The PDK used here is IHP SG13G2 with a modified .lib file: the timing, capacitance and power values were changed, while the .lef, .gds and wire RC files are unchanged. All results below are for the modified .lib, and differ from what the original PDK gives.

### src/rtl/seg_pkg.sv
// Shared constants and types for the seven-segment scan driver.
// Segment codes are active-low: bit 0 = a ... bit 6 = g, bit 7 = dp.
package seg_pkg;

    localparam int NUM_DIGITS = 6;

    localparam logic [7:0] SEG_0     = 8'hC0;
    localparam logic [7:0] SEG_1     = 8'hF9;
    localparam logic [7:0] SEG_2     = 8'hA4;
    localparam logic [7:0] SEG_3     = 8'hB0;
    localparam logic [7:0] SEG_4     = 8'h99;
    localparam logic [7:0] SEG_5     = 8'h92;
    localparam logic [7:0] SEG_6     = 8'h82;
    localparam logic [7:0] SEG_7     = 8'hF8;
    localparam logic [7:0] SEG_8     = 8'h80;
    localparam logic [7:0] SEG_9     = 8'h90;
    localparam logic [7:0] SEG_DASH  = 8'hBF;
    localparam logic [7:0] SEG_BLANK = 8'hFF;

    typedef enum logic [1:0] {
        SC_OFF  = 2'd0,
        SC_GAP  = 2'd1,
        SC_SHOW = 2'd2
    } scan_state_e;

endpackage

### src/rtl/seg_scan_drv_if.sv
// Display-data bundle between the panel state logic (master) and the scan driver (slave).
interface seg_scan_drv_if;
    import seg_pkg::*;

    logic                      en;
    logic [4*NUM_DIGITS-1:0]   digits;
    logic [NUM_DIGITS-1:0]     dp_mask;
    logic [NUM_DIGITS-1:0]     blink_mask;
    logic                      lz_en;
    logic [1:0]                sel_0;
    logic [NUM_DIGITS-1:0]     sel;
    logic [7:0]                seg;

    modport master (
        output en, digits, dp_mask, blink_mask, lz_en,
        input  sel_0, sel, seg
    );

    modport slave (
        input  en, digits, dp_mask, blink_mask, lz_en,
        output sel_0, sel, seg
    );

endinterface

### src/rtl/seg_decode.sv
// BCD nibble to active-low a..g pattern; A renders as a dash, B..F stay dark.
module seg_decode
    import seg_pkg::*;
(
    input  logic [3:0] i_nib,
    output logic [6:0] o_seg
);

    always_comb begin
        o_seg = SEG_BLANK[6:0];
        case (i_nib)
            4'h0: o_seg = SEG_0[6:0];
            4'h1: o_seg = SEG_1[6:0];
            4'h2: o_seg = SEG_2[6:0];
            4'h3: o_seg = SEG_3[6:0];
            4'h4: o_seg = SEG_4[6:0];
            4'h5: o_seg = SEG_5[6:0];
            4'h6: o_seg = SEG_6[6:0];
            4'h7: o_seg = SEG_7[6:0];
            4'h8: o_seg = SEG_8[6:0];
            4'h9: o_seg = SEG_9[6:0];
            4'hA: o_seg = SEG_DASH[6:0];
            default: o_seg = SEG_BLANK[6:0];
        endcase
    end

endmodule

### src/rtl/seg_scan_drv.sv
// Six-digit multiplexed driver for the common-anode segment bank.
// state | meaning:  OFF = display dark, counters idle | GAP = all digits off at slot start | SHOW = current digit lit
module seg_scan_drv
    import seg_pkg::*;
#(
    parameter int SCAN_CNT_MAX = 49_999,
    parameter int GAP_CYC      = 500,
    parameter int BLINK_SLOTS  = 500
) (
    input  logic          clk,
    input  logic          rstn,
    seg_scan_drv_if.slave bus
);

    localparam int CNT_W = $clog2(SCAN_CNT_MAX + 1);
    localparam int BLK_W = $clog2(BLINK_SLOTS);

    localparam logic [1:0] ST_OFF  = SC_OFF;
    localparam logic [1:0] ST_GAP  = SC_GAP;
    localparam logic [1:0] ST_SHOW = SC_SHOW;

    localparam logic [CNT_W-1:0] GAP_LAST = CNT_W'(GAP_CYC - 1);
    localparam logic [CNT_W-1:0] CNT_LAST = CNT_W'(SCAN_CNT_MAX);
    localparam logic [BLK_W-1:0] BLK_LAST = BLK_W'(BLINK_SLOTS - 1);
    localparam logic [2:0]       IDX_LAST = 3'(NUM_DIGITS - 1);

    logic [1:0]                r_state;
    logic [CNT_W-1:0]          r_cnt;
    logic [2:0]                r_idx;
    logic [BLK_W-1:0]          r_blk_cnt;
    logic                      r_phase;
    logic [4*NUM_DIGITS-1:0]   r_digits;
    logic [NUM_DIGITS-1:0]     r_dp;
    logic [NUM_DIGITS-1:0]     r_blink;
    logic                      r_lz;
    logic [NUM_DIGITS-1:0]     r_sel;
    logic [7:0]                r_seg;

    logic                      w_slot_end;
    logic                      w_snap;
    logic [NUM_DIGITS-1:0]     w_lz_mask;
    logic                      w_lead;
    logic [3:0]                w_nib;
    logic                      w_dp_on;
    logic                      w_blank;
    logic [6:0]                w_dec;

    assign w_slot_end = (r_state == ST_SHOW) && (r_cnt == CNT_LAST);
    assign w_snap     = (r_state == ST_OFF) || (w_slot_end && (r_idx == IDX_LAST));

    // Zeros are suppressed from the top digit down until the first non-zero nibble; digit 0 always shows.
    always_comb begin
        w_lz_mask = '0;
        w_lead    = r_lz;
        for (int i = NUM_DIGITS - 1; i >= 1; i--) begin
            w_lead       = w_lead && (r_digits[4*i +: 4] == 4'h0);
            w_lz_mask[i] = w_lead;
        end
    end

    always_comb begin
        w_nib   = 4'h0;
        w_dp_on = 1'b0;
        w_blank = 1'b0;
        for (int i = 0; i < NUM_DIGITS; i++) begin
            if (r_idx == 3'(i)) begin
                w_nib   = r_digits[4*i +: 4];
                w_dp_on = r_dp[i];
                w_blank = (r_blink[i] && !r_phase) || w_lz_mask[i];
            end
        end
    end

    seg_decode u_decode (
        .i_nib (w_nib),
        .o_seg (w_dec)
    );

    always_ff @(posedge clk) begin
        if (!rstn) begin
            r_state   <= ST_OFF;
            r_cnt     <= '0;
            r_idx     <= '0;
            r_blk_cnt <= '0;
            r_phase   <= 1'b1;
            r_digits  <= '0;
            r_dp      <= '0;
            r_blink   <= '0;
            r_lz      <= 1'b0;
            r_sel     <= '1;
            r_seg     <= SEG_BLANK;
        end else if (!bus.en) begin
            r_state   <= ST_OFF;
            r_cnt     <= '0;
            r_idx     <= '0;
            r_blk_cnt <= '0;
            r_phase   <= 1'b1;
            r_sel     <= '1;
            r_seg     <= SEG_BLANK;
        end else begin
            r_sel <= '1;
            r_seg <= SEG_BLANK;
            if (r_state == ST_SHOW) begin
                r_sel <= ~(NUM_DIGITS'(1) << r_idx);
                r_seg <= w_blank ? SEG_BLANK : {~w_dp_on, w_dec};
            end

            case (r_state)
                ST_OFF: begin
                    r_state <= ST_GAP;
                    r_cnt   <= '0;
                    r_idx   <= '0;
                end
                ST_GAP: begin
                    r_cnt <= r_cnt + 1'b1;
                    if (r_cnt == GAP_LAST) r_state <= ST_SHOW;
                end
                ST_SHOW: begin
                    if (w_slot_end) begin
                        r_state <= ST_GAP;
                        r_cnt   <= '0;
                        r_idx   <= (r_idx == IDX_LAST) ? 3'd0 : r_idx + 3'd1;
                        if (r_blk_cnt == BLK_LAST) begin
                            r_blk_cnt <= '0;
                            r_phase   <= ~r_phase;
                        end else begin
                            r_blk_cnt <= r_blk_cnt + 1'b1;
                        end
                    end else begin
                        r_cnt <= r_cnt + 1'b1;
                    end
                end
                default: r_state <= ST_OFF;
            endcase

            // A whole frame is drawn from one snapshot, taken at scan start and at each 5->0 wrap.
            if (w_snap) begin
                r_digits <= bus.digits;
                r_dp     <= bus.dp_mask;
                r_blink  <= bus.blink_mask;
                r_lz     <= bus.lz_en;
            end
        end
    end

    assign bus.sel   = r_sel;
    assign bus.seg   = r_seg;
    assign bus.sel_0 = 2'b11;

endmodule

### src/flat_wrapper.sv
// flat-port wrapper written by rule: the top's interface ports become plain ports
module seg_scan_drv_flat import seg_pkg::*;
#(
    parameter int SCAN_CNT_MAX = 49_999,
    parameter int GAP_CYC      = 500,
    parameter int BLINK_SLOTS  = 500
)
  (clk, rstn, bus_en, bus_digits, bus_dp_mask, bus_blink_mask, bus_lz_en, bus_sel_0, bus_sel, bus_seg);
  seg_scan_drv_if bus_i ();
  input  logic clk;
  input  logic rstn;
  input wire logic [$bits(bus_i.en)-1:0] bus_en;
  input wire logic [$bits(bus_i.digits)-1:0] bus_digits;
  input wire logic [$bits(bus_i.dp_mask)-1:0] bus_dp_mask;
  input wire logic [$bits(bus_i.blink_mask)-1:0] bus_blink_mask;
  input wire logic [$bits(bus_i.lz_en)-1:0] bus_lz_en;
  output wire logic [$bits(bus_i.sel_0)-1:0] bus_sel_0;
  output wire logic [$bits(bus_i.sel)-1:0] bus_sel;
  output wire logic [$bits(bus_i.seg)-1:0] bus_seg;
  assign bus_i.en = bus_en;
  assign bus_i.digits = bus_digits;
  assign bus_i.dp_mask = bus_dp_mask;
  assign bus_i.blink_mask = bus_blink_mask;
  assign bus_i.lz_en = bus_lz_en;
  assign bus_sel_0 = bus_i.sel_0;
  assign bus_sel = bus_i.sel;
  assign bus_seg = bus_i.seg;
  seg_scan_drv #(.SCAN_CNT_MAX(SCAN_CNT_MAX), .GAP_CYC(GAP_CYC), .BLINK_SLOTS(BLINK_SLOTS)) u_core (.clk(clk), .rstn(rstn), .bus(bus_i));
endmodule
### config.mk
export PLATFORM = ihp-sg13g2
export DESIGN_NAME = seg_scan_drv_flat
export DESIGN_NICKNAME = d
export VERILOG_FILES = /design/src/rtl/seg_pkg.sv /design/src/rtl/seg_scan_drv_if.sv /design/src/rtl/seg_decode.sv /design/src/rtl/seg_scan_drv.sv /design/src/flat_wrapper.sv
export SDC_FILE = /design/constraint.sdc
export NUM_CORES = 1
export LEC_CHECK = 0
export ABC_AREA = 1
export BUFFER_PORTS_ARGS = -buffer_cell sg13g2_buf_4
export CAP_MARGIN = 20
export CORE_MARGIN = 35
export CORE_UTILIZATION = 59
export CTS_BUF_LIST = sg13g2_buf_4 sg13g2_buf_8
export DETAILED_ROUTE_END_ITERATION = 6
export LIB_FILES = /design/modified/sg13g2_stdcell_typ_1p20V_25C.lib
export PLACE_DENSITY = 0.92
export SYNTH_ARGS = -nofsm -noshare
export SYNTH_HDL_FRONTEND = slang
export SYNTH_SLANG_ARGS = --single-unit
### constraint.sdc
create_clock -name clk -period 1.51 [get_ports clk]
set_clock_uncertainty 0.15 [all_clocks]
set_input_delay 0.302 -clock clk [delete_from_list [all_inputs] [get_ports clk]]
set_output_delay 0.302 -clock clk [all_outputs]
set_load 0.1 [all_outputs]
### ihp-sg13g2_excerpts/config.mk
# Some lines of ihp-sg13g2/config.mk
# A value set with ?= is a default, which the design's own settings replace.
export DONT_USE_CELLS += \
sg13g2_lgcp_1 \
sg13g2_sighold \
sg13g2_slgcp_1 \
sg13g2_dfrbp_2
export MIN_ROUTING_LAYER    ?= Metal2
export MAX_ROUTING_LAYER    ?= Metal5
### ihp-sg13g2_excerpts/tech.lef
# Some lines of ihp-sg13g2/lef/sg13g2_tech.lef
LAYER Metal1
  TYPE ROUTING ;
  DIRECTION HORIZONTAL ;
  PITCH 0.42 ;
  WIDTH 0.16 ;
END Metal1
LAYER Metal2
  TYPE ROUTING ;
  DIRECTION VERTICAL ;
  PITCH 0.48 ;
  WIDTH 0.20 ;
END Metal2
LAYER Metal3
  TYPE ROUTING ;
  DIRECTION HORIZONTAL ;
  PITCH 0.42 ;
  WIDTH 0.20 ;
END Metal3
LAYER Metal4
  TYPE ROUTING ;
  DIRECTION VERTICAL ;
  PITCH 0.48 ;
  WIDTH 0.20 ;
END Metal4
LAYER Metal5
  TYPE ROUTING ;
  DIRECTION HORIZONTAL ;
  PITCH 0.42 ;
  WIDTH 0.20 ;
END Metal5
# Some lines of ihp-sg13g2/lef/sg13g2_stdcell.lef
SITE CoreSite
  CLASS CORE ;
  SIZE 0.48 BY 3.78 ;
END CoreSite
### ihp-sg13g2_excerpts/setRC.tcl
# Some lines of ihp-sg13g2/setRC.tcl
# Resistance in kohm and capacitance in pF, per um of wire. Final timing uses extracted values instead.
set_layer_rc -layer Metal2 -resistance 2.53519E-03 -capacitance 1.69121E-04
set_layer_rc -layer Metal3 -resistance 1.54329E-03 -capacitance 1.82832E-04
set_layer_rc -layer Metal4 -resistance 6.31424E-04 -capacitance 1.66454E-04
set_layer_rc -layer Metal5 -resistance 6.84051E-04 -capacitance 8.57431E-05
set_wire_rc -signal -resistance 2.07259E-03 -capacitance 1.73072E-04
set_wire_rc -clock -resistance 2.48603E-03 -capacitance 1.44812E-04
### ihp-sg13g2_excerpts/modified/cells.lib
/* Modified .lib (not the original IHP SG13G2 values) */
/* Excerpt of the modified library that the flow read. Cells: for some kinds of gate, the type with
   the most total area after synthesis. It also covers part of the worst setup path after layout.
   Delay tables are given for some arcs of that path, cut to the rows and columns near its slews and
   loads. Of an arc's conditions, only those that set its delay on the path are kept. Further tables
   are examples, with their first few index points only. Everything else is left out. */
/* /design/modified/sg13g2_stdcell_typ_1p20V_25C.lib (modified) */
library (sg13g2_stdcell_typ_1p20V_25C) {
  delay_model : table_lookup;
  capacitive_load_unit (1,pf);
  leakage_power_unit : "1pW";
  time_unit : "1ns";
  voltage_unit : "1V";
  nom_voltage : 1.2;
  power_lut_template (POWER_7x7ds1) {
    variable_1 : input_transition_time;
    variable_2 : total_output_net_capacitance;
  }
  lu_table_template (TIMING_DELAY_7x7ds1) {
    variable_1 : input_net_transition;
    variable_2 : total_output_net_capacitance;
  }
  power_lut_template (passive_POWER_7x1ds1) {
    variable_1 : input_transition_time;
  }
  cell (sg13g2_a21oi_1) {
    area : 9.072;
    cell_leakage_power : 131.649;
    pin (Y) {
      direction : "output";
      function : "!((A1*A2)+B1)";
      internal_power () {
        related_pin : "B1";
        rise_power (POWER_7x7ds1) {
          index_1 ("0.0186, 0.0966");
          index_2 ("0.001, 0.0234, 0.039");
          values ( \
            "0.00211659, 0.00253889, 0.00249994", \
            "0.00206049, 0.00230401, 0.00234934" \
          );
        }
      }
    }
    pin (A1) {
      direction : "input";
      capacitance : 0.00349615;
    }
    pin (A2) {
      direction : "input";
      capacitance : 0.00353741;
    }
    pin (B1) {
      direction : "input";
      capacitance : 0.00333882;
    }
  }
  cell (sg13g2_a22oi_1) {
    area : 10.8486;
    pin (Y) {
      direction : "output";
      function : "!((A1*A2)+(B1*B2))";
      timing () {
        related_pin : "B1";
        timing_sense : negative_unate;
        timing_type : combinational;
        when : "(A1 * !A2)";
        cell_fall (TIMING_DELAY_7x7ds1) {
          index_1 ("0.0186, 0.0966");
          index_2 ("0.001, 0.0234");
          values ( \
            "0.0255382, 0.08614", \
            "0.042298, 0.110354" \
          );
        }
      }
    }
    pin (A1) {
      direction : "input";
      capacitance : 0.00360019;
    }
    pin (A2) {
      direction : "input";
      capacitance : 0.003591;
    }
    pin (B1) {
      direction : "input";
      capacitance : 0.00352393;
    }
    pin (B2) {
      direction : "input";
      capacitance : 0.00349785;
    }
  }
  cell (sg13g2_and2_1) {
    area : 9.072;
    cell_leakage_power : 114.216;
    pin (X) {
      direction : "output";
      function : "(A*B)";
    }
    pin (A) {
      direction : "input";
      capacitance : 0.00330533;
    }
    pin (B) {
      direction : "input";
      capacitance : 0.00329696;
    }
  }
  cell (sg13g2_and2_2) {
    area : 10.8864;
    pin (X) {
      direction : "output";
      function : "(A*B)";
      timing () {
        related_pin : "B";
        timing_sense : positive_unate;
        timing_type : combinational;
        cell_rise (TIMING_DELAY_7x7ds1) {
          index_1 ("0.0186, 0.0966");
          index_2 ("0.001, 0.0468");
          values ( \
            "0.0639225, 0.121521", \
            "0.0887896, 0.146911" \
          );
        }
      }
    }
    pin (A) {
      direction : "input";
      capacitance : 0.00330023;
    }
    pin (B) {
      direction : "input";
      capacitance : 0.00331919;
    }
  }
  cell (sg13g2_buf_2) {
    area : 9.072;
    pin (X) {
      direction : "output";
      function : "A";
      timing () {
        related_pin : "A";
        timing_sense : positive_unate;
        timing_type : combinational;
        cell_rise (TIMING_DELAY_7x7ds1) {
          index_1 ("0.0186, 0.0966, 0.174");
          index_2 ("0.001, 0.0468, 0.078");
          values ( \
            "0.0487794, 0.109796, 0.147871", \
            "0.0813523, 0.143309, 0.181343", \
            "0.102428, 0.165673, 0.203765" \
          );
        }
      }
    }
    pin (A) {
      direction : "input";
      capacitance : 0.00238353;
    }
  }
  cell (sg13g2_buf_8) {
    area : 23.5872;
    cell_leakage_power : 568.006;
    pin (X) {
      direction : "output";
      function : "A";
    }
    pin (A) {
      direction : "input";
      capacitance : 0.00779486;
    }
  }
  cell (sg13g2_dfrbpq_1) {
    area : 48.9888;
    cell_leakage_power : 515.621;
    pin (Q) {
      direction : "output";
      function : "IQ";
    }
    pin (CLK) {
      direction : "input";
      capacitance : 0.00285277;
      internal_power () {
        rise_power (passive_POWER_7x1ds1) {
          index_1 ("0.0186, 0.0966, 0.174");
          values ( \
            "0.0140294, 0.0135388, 0.0135724" \
          );
        }
      }
    }
    pin (D) {
      direction : "input";
      capacitance : 0.00146221;
    }
    pin (RESET_B) {
      direction : "input";
      capacitance : 0.00523926;
    }
    ff (IQ,IQN) {
      clear : "RESET_B'";
      clocked_on : "CLK";
      next_state : "D";
    }
  }
  cell (sg13g2_dfrbpq_2) {
    area : 50.8032;
    pin (Q) {
      direction : "output";
      function : "IQ";
      timing () {
        related_pin : "CLK";
        timing_sense : non_unate;
        timing_type : rising_edge;
        cell_rise (TIMING_DELAY_7x7ds1) {
          index_1 ("0.0186, 0.0966, 0.174");
          index_2 ("0.001, 0.0468");
          values ( \
            "0.204324, 0.291879", \
            "0.250134, 0.337678", \
            "0.281472, 0.368996" \
          );
        }
      }
    }
    pin (CLK) {
      direction : "input";
      capacitance : 0.00286243;
    }
    pin (D) {
      direction : "input";
      capacitance : 0.00146598;
    }
    pin (RESET_B) {
      direction : "input";
      capacitance : 0.00528464;
    }
    ff (IQ,IQN) {
      clear : "RESET_B'";
      clocked_on : "CLK";
      next_state : "D";
    }
  }
  cell (sg13g2_inv_1) {
    area : 5.4432;
    cell_leakage_power : 43.4722;
    pin (Y) {
      direction : "output";
      function : "!(A)";
    }
    pin (A) {
      direction : "input";
      capacitance : 0.0026954;
    }
  }
  cell (sg13g2_inv_4) {
    area : 10.8864;
    pin (Y) {
      direction : "output";
      function : "!(A)";
      timing () {
        related_pin : "A";
        timing_sense : negative_unate;
        timing_type : combinational;
        cell_fall (TIMING_DELAY_7x7ds1) {
          index_1 ("0.0186, 0.0966, 0.174");
          index_2 ("0.001, 0.0936");
          values ( \
            "0.0144755, 0.0641817", \
            "0.0284625, 0.104733", \
            "0.0355412, 0.134948" \
          );
        }
      }
    }
    pin (A) {
      direction : "input";
      capacitance : 0.0105478;
    }
  }
  cell (sg13g2_nand2_1) {
    area : 7.2576;
    cell_leakage_power : 52.8096;
    pin (Y) {
      direction : "output";
      function : "!(A*B)";
    }
    pin (A) {
      direction : "input";
      capacitance : 0.00320338;
    }
    pin (B) {
      direction : "input";
      capacitance : 0.00330571;
    }
  }
  cell (sg13g2_nand4_1) {
    area : 10.8864;
    pin (Y) {
      direction : "output";
      function : "!(A*B*C*D)";
      timing () {
        related_pin : "B";
        timing_sense : negative_unate;
        timing_type : combinational;
        cell_fall (TIMING_DELAY_7x7ds1) {
          index_1 ("0.0186, 0.0966");
          index_2 ("0.001, 0.0234");
          values ( \
            "0.0840434, 0.294054", \
            "0.114583, 0.331845" \
          );
        }
      }
    }
    pin (A) {
      direction : "input";
      capacitance : 0.00318684;
    }
    pin (B) {
      direction : "input";
      capacitance : 0.00334148;
    }
    pin (C) {
      direction : "input";
      capacitance : 0.00336227;
    }
    pin (D) {
      direction : "input";
      capacitance : 0.00332927;
    }
  }
  cell (sg13g2_nor2_1) {
    area : 7.2576;
    cell_leakage_power : 100.337;
    pin (Y) {
      direction : "output";
      function : "!(A+B)";
    }
    pin (A) {
      direction : "input";
      capacitance : 0.00307109;
    }
    pin (B) {
      direction : "input";
      capacitance : 0.00294825;
    }
  }
  cell (sg13g2_nor2_2) {
    area : 10.8864;
    pin (Y) {
      direction : "output";
      function : "!(A+B)";
      timing () {
        related_pin : "B";
        timing_sense : negative_unate;
        timing_type : combinational;
        cell_rise (TIMING_DELAY_7x7ds1) {
          index_1 ("0.0186, 0.0966, 0.174");
          index_2 ("0.001, 0.0234, 0.039");
          values ( \
            "0.0382049, 0.12216, 0.178319", \
            "0.0634494, 0.163888, 0.221308", \
            "0.0764396, 0.198784, 0.261283" \
          );
        }
      }
    }
    pin (A) {
      direction : "input";
      capacitance : 0.00586135;
    }
    pin (B) {
      direction : "input";
      capacitance : 0.00566036;
    }
  }
  cell (sg13g2_o21ai_1) {
    area : 9.072;
    cell_leakage_power : 115.242;
    pin (Y) {
      direction : "output";
      function : "!((A1+A2)*B1)";
      timing () {
        related_pin : "A2";
        timing_sense : negative_unate;
        timing_type : combinational;
        cell_fall (TIMING_DELAY_7x7ds1) {
          index_1 ("0.0186, 0.0966");
          index_2 ("0.001, 0.0234, 0.039");
          values ( \
            "0.0283121, 0.0962446, 0.142459", \
            "0.0450472, 0.121494, 0.168305" \
          );
        }
      }
      internal_power () {
        related_pin : "B1";
        rise_power (POWER_7x7ds1) {
          index_1 ("0.0186, 0.0966");
          index_2 ("0.001, 0.0234");
          values ( \
            "0.00191602, 0.00249704", \
            "0.0017425, 0.00223001" \
          );
        }
      }
    }
    pin (A1) {
      direction : "input";
      capacitance : 0.00340527;
    }
    pin (A2) {
      direction : "input";
      capacitance : 0.00337401;
    }
    pin (B1) {
      direction : "input";
      capacitance : 0.00324173;
    }
  }
  cell (sg13g2_tiehi) {
    area : 7.2576;
    cell_leakage_power : 32.517;
    pin (L_HI) {
      direction : "output";
      function : "1";
    }
  }
  cell (sg13g2_xnor2_1) {
    area : 14.5152;
    cell_leakage_power : 165.552;
    pin (Y) {
      direction : "output";
      function : "!(A^B)";
      timing () {
        related_pin : "A";
        timing_sense : non_unate;
        timing_type : combinational;
        cell_rise (TIMING_DELAY_7x7ds1) {
          index_1 ("0.0186, 0.0966, 0.174");
          index_2 ("0.001, 0.0234, 0.039");
          values ( \
            "0.0369893, 0.126762, 0.187916", \
            "0.0557177, 0.148636, 0.210038", \
            "0.0673521, 0.16753, 0.229461" \
          );
        }
      }
    }
    pin (A) {
      direction : "input";
      capacitance : 0.00736454;
    }
    pin (B) {
      direction : "input";
      capacitance : 0.00666569;
    }
  }
}
The following results are with the modified .lib, not the original.
[Use of the excerpt's cells after synthesis]
Instances and area
  dfrbpq_1: count 82, area of all instances 4017.1 um2
  a21oi_1: count 73, area of all instances 662.3 um2
  o21ai_1: count 56, area of all instances 508.0 um2
  inv_1: count 79, area of all instances 430.0 um2
  nand2_1: count 29, area of all instances 210.5 um2
  a22oi_1: count 17, area of all instances 184.4 um2
  and2_1: count 19, area of all instances 172.4 um2
  buf_8: count 7, area of all instances 165.1 um2
  nor2_1: count 22, area of all instances 159.7 um2
  nand4_1: count 7, area of all instances 76.2 um2
  xnor2_1: count 5, area of all instances 72.6 um2
  nor2_2: count 5, area of all instances 54.4 um2
  buf_2: count 3, area of all instances 27.2 um2
  inv_4: count 1, area of all instances 10.9 um2
  tiehi: count 1, area of all instances 7.3 um2
  other types (16): count 69, area of all instances 727.6 um2
  total: count 475, area of all instances 7485.6 um2

[Worst setup path after layout, arc by arc]
With extracted wires. A load is pins plus wire; the timer also models wire resistance, so a delay can differ from the table's value at that load.
Launch
  path kind: reg2reg
  launch clock arrival: 0.2766 ns
Arc by arc
  dfrbpq_2: timing arc CLK to Q, edges rise to rise, input wire delay 0.0000 ns, input slew 0.0294 ns, fanout 2, output load 0.0194 pF, arc delay 0.2456 ns
  inv_4: timing arc A to Y, edges rise to fall, input wire delay 0.0004 ns, input slew 0.0630 ns, fanout 3, output load 0.0146 pF, arc delay 0.0319 ns
  nor2_2: timing arc B to Y, edges fall to rise, input wire delay 0.0002 ns, input slew 0.0213 ns, fanout 2, output load 0.0111 pF, arc delay 0.0771 ns
  nand4_1: timing arc B to Y, edges rise to fall, input wire delay 0.0001 ns, input slew 0.0800 ns, fanout 1, output load 0.0066 pF, arc delay 0.1617 ns
  nor2_2: timing arc B to Y, edges fall to rise, input wire delay 0.0001 ns, input slew 0.1297 ns, fanout 2, output load 0.0096 pF, arc delay 0.1113 ns
  and2_2: timing arc B to X, edges rise to rise, input wire delay 0.0001 ns, input slew 0.0898 ns, fanout 2, output load 0.0122 pF, arc delay 0.1007 ns
  a22oi_1: timing arc B1 to Y, edges rise to fall, input wire delay 0.0002 ns, input slew 0.0327 ns, fanout 1, output load 0.0105 pF, arc delay 0.0549 ns
  nor2b_2: timing arc A to Y, edges fall to rise, input wire delay 0.0002 ns, input slew 0.0599 ns, fanout 2, output load 0.0066 pF, arc delay 0.0727 ns
  buf_2: timing arc A to X, edges rise to rise, input wire delay 0.0000 ns, input slew 0.0628 ns, fanout 1, output load 0.0153 pF, arc delay 0.0863 ns
  buf_8: timing arc A to X, edges rise to rise, input wire delay 0.0003 ns, input slew 0.0372 ns, fanout 7, output load 0.0730 pF, arc delay 0.0807 ns
  buf_16: timing arc A to X, edges rise to rise, input wire delay 0.0006 ns, input slew 0.0420 ns, fanout 7, output load 0.0344 pF, arc delay 0.0642 ns
  o21ai_1: timing arc A2 to Y, edges rise to fall, input wire delay 0.0004 ns, input slew 0.0203 ns, fanout 1, output load 0.0086 pF, arc delay 0.0516 ns
  a21oi_1: timing arc B1 to Y, edges fall to rise, input wire delay 0.0001 ns, input slew 0.0558 ns, fanout 1, output load 0.0150 pF, arc delay 0.0930 ns
End of the path
  data arrival time: 1.5115 ns
  required time: 1.4754 ns
  setup slack: -0.0360 ns

The following results are with the modified .lib, not the original.
==> results.py <==
metrics = {
    "detailed_routing": {
        "wl_metal4_um": 2200,
        "metal3WireLength_um": 7690,
        "dr.first_iter.drc_count": 479,
        "vias": 4396,
        "dr.pass1.iters": 5,
        "routed_via_density": 6.17,
        "wl_um": 19500,
        "metal2_length_um": 9580,
        "highest_layer": "Metal5",
        "post-route-drc-count": 0,
        "wl_per_cell_um": 27.3,
        "ant_nets": 0,
    },
    "yosys": {
        "synth_seq_cells": 82,
        "synth_area_leaders": "dfrbpq_1 54%, a21oi_1 8.8%, o21ai_1 6.8%",
        "synth_comb_area_leader": "compound AO/OA/AOI/OAI gates",
        "synth_top_cell_area_share": 0.537,
        "synth-xor-area-share": 0.00970,
        "synth_mux_area_frac": 0,
        "syn_inst": 475,
        "syn_area_per_cell_um2": 15.8,
        "synth_cell_types": 31,
        "synth_compound_area_frac": 0.188,
        "yosysSeqAreaShare": 0.537,
        "ys.flop_type": "dfrbpq_1",
        "synth.yosys.warnings": 2,
        "syn_area_um2": 7490,
        "yosysTopAreaCell": "dfrbpq_1",
        "yosys.area_share.simple": 0.167,
    },
    "floorplan": {
        "die_w_um": 183,
        "rows": 29,
        "taps": 0,
        "coreArea_um2": 12300,
        "dieHeight_um": 183,
        "start_util": 0.608,
        "dieArea_um2": 33400,
        "num_io_pins": 56,
    },
    "sta": {
        "period_share": 1.02,
        "holdWs_ns": 0.0195,
        "rsz0062_at_grt": "true",
        "drv_fanout": 1,
        "hold_violations": 0,
        "finalSetupTns_ns": -0.110,
        "period_needed_ns": 1.55,
        "tightest_slew_ns": 0.321,
        "max_freq_mhz": 647,
        "setup_viol": 6,
        "slew_headroom": 0.872,
        "setup_ws_ns": -0.0360,
        "slew_violations": 0,
    },
    "worst_setup_path": {
        "cp-end-kind": "register",
        "criticalPathCategory": "register to register",
        "r2r_cells": 12,
        "crit_required_ns": 1.48,
        "critical_path.startpoint": "u_core.r_state[1]$_SDFFE_PN0P_",
        "startpoint_type": "register",
        "reg2reg_from": "u_core.r_state[1]$_SDFFE_PN0P_",
        "rrSetupSlack_ns": -0.04,
        "path_max_fanout": 7,
        "timing.rr.end": "u_core.r_digits[13]$_SDFFE_PN0P_",
        "worst_ep_arrival_time_ns": 1.51,
    },
    "grt": {
        "grt_pass1_wl_um": 25100,
        "grt_pass1_vias": 3811,
        "grt_overflow": 0,
        "antenna_found_initial": 0,
        "grt_max_degree": 17,
        "track_usage": 0.0651,
    },
    "flow_run": {
        "maxCapViolCount": 0,
    },
    "run_status": {
        "failed_checks": "fanout limit, setup timing",
        "status": "complete, but fails checks",
    },
    "final_layout": {
        "layout_commonest_cell": "inv_1",
        "final_nets": 741,
        "final_cells": 713,
        "area_delta_synth_final_pct": 36.1,
        "fillers": 377,
        "finish.utilization": 0.827,
        "drive_above_1_share": 0.178,
        "final_cell_mix": "90 x inv_1, 84 x tiehi, 77 x dfrbpq_1",
        "num_antenna_cells": 0,
    },
    "hold_path": {
        "hold_start": "bus_digits[17]",
        "hp-class": "input pin to register",
        "hold_path_end": "u_core.r_digits[17]$_SDFFE_PN0P_",
        "min_path_cells": 3,
    },
    "clock_tree": {
        "clk_latency_ns": 0.28,
        "cts.sinks": 82,
        "cts_tree": "done",
        "clk_pin_slew_ns": 0.03,
        "htreeDepth": 4,
        "clk_path_buf_depth": 2,
        "cts_root_buffer": "buf_4",
        "cts_made_buffers": 17,
    },
    "power_and_ir_drop": {
        "power.total_uw": 5570,
        "irDropWorstVdd_v": 0.00995,
        "p_per_area_nw_per_um2": 547,
        "leakage_uw": 0.176,
    },
    "placement": {
        "gp_congestion": 0.520,
        "dp_hpwl_um": 12600,
        "numPortBuffers": 53,
        "placedCellCount": 639,
    },
}
flip-flops by register name, summed over array words and instances (netlist names):
name,flops
u_core.bus.seg,8
u_core.bus.sel,6
u_core.r_blink,6
u_core.r_blk_cnt,9
u_core.r_cnt,16
u_core.r_digits,24
u_core.r_dp,6
u_core.r_idx,3
u_core.r_lz,1
u_core.r_phase,1
u_core.r_state,2
worst max-delay path, stage by stage, from the launching register on:
cell      delay [ns]
dfrbpq_2        0.25
inv_4           0.03
nor2_2          0.08
nand4_1         0.16
nor2_2          0.11
and2_2          0.10
a22oi_1         0.05
nor2b_2         0.07
buf_2           0.09
buf_8           0.08
buf_16          0.06
o21ai_1         0.05
a21oi_1         0.09
layer usage:
| layer | global-route usage | up-vias |
|---|---|---|
| Metal3 | 0.0982 | 357 |
| Metal4 | 0.00208 | 4 |
| Metal2 | 0.168 | 1994 |
| Metal1 | - | 2041 |
| Metal5 | 0 | - |
power breakdown:
part | switching, µW | internal (µW) | total, µW
Clock | 615 | 739 | 1350
Sequential | 51.0 | 3780 | 3830
Combinational | 206 | 180 | 386
Total | 872 | 4700 | 5570
cell usage after synthesis, types with 2 or more instances:
cell and n:
a21oi_1 73, dfrbpq_1 82, nand3_1 10, and3_1 9, nor3_1 12, a221oi_1 3
a22oi_1 17, buf_1 8, o21ai_1 56, inv_1 79, nand2_1 29, and4_1 2
nand2_2 2, nand2b_1 2, nor2b_1 5, buf_8 7, and2_1 19, xnor2_1 5
nor2_2 5, inv_2 3, nor3_2 4, buf_2 3, nor2_1 22, nor4_1 5
nand4_1 7
cell type report:
cell class | instances | area (µm²) | area share
Sequential cell | 82 | 4030 | 0.395
Multi-Input combinational cell | 290 | 2770 | 0.272
Timing Repair Buffer | 143 | 1840 | 0.180
Tie cell | 84 | 610 | 0.0598
Inverter | 83 | 472 | 0.0463
Clock buffer | 17 | 392 | 0.0385
Clock inverter | 14 | 76.2 | 0.00748
worst max-delay path by stage:
stage | to | cells after the start | slack [ns]
6_report | u_core.r_digits[13]$_SDFFE_PN0P_ | 12 | -0.04
3_5_place_dp | u_core.r_digits[8]$_SDFFE_PN0P_ | 11 | -0.07
5_1_grt | u_core.r_blink[3]$_SDFFE_PN0P_ | 12 | -0.12
4_1_cts | u_core.r_idx[2]$_SDFFE_PN0P_ | 12 | 0.004
2_1_floorplan | u_core.bus.seg[3]$_SDFF_PP1_ | 11 | 0.15
3_3_place_gp | u_core.r_digits[17]$_SDFFE_PN0P_ | 11 | 0.04
cells by family after synthesis:
kind of cell,Yosys count
buf+inv,102
compound gates,150
xor+xnor,5
simple gates,135
flops,82
other cells,1
metrics by stage:
stage | setup slack [ns] | instance area (µm²)
2_1_floorplan | 0.153 | 8090
3_3_place_gp | 0.0376 | 8980
3_5_place_dp | -0.0682 | 8980
4_1_cts | 0.00405 | 9550
5_1_grt | -0.122 | 10200
6_report | -0.0360 | 10200
what timing repair did:
action                     CTS  global route
hold buffers                 0            17
setup buffers                7            20
setup endpoints to repair   41            63
gates resized for setup      9            39
pin swaps                    4            11
hold endpoints to repair     0            17
Note: power is estimated with default switching activity, not from simulation.
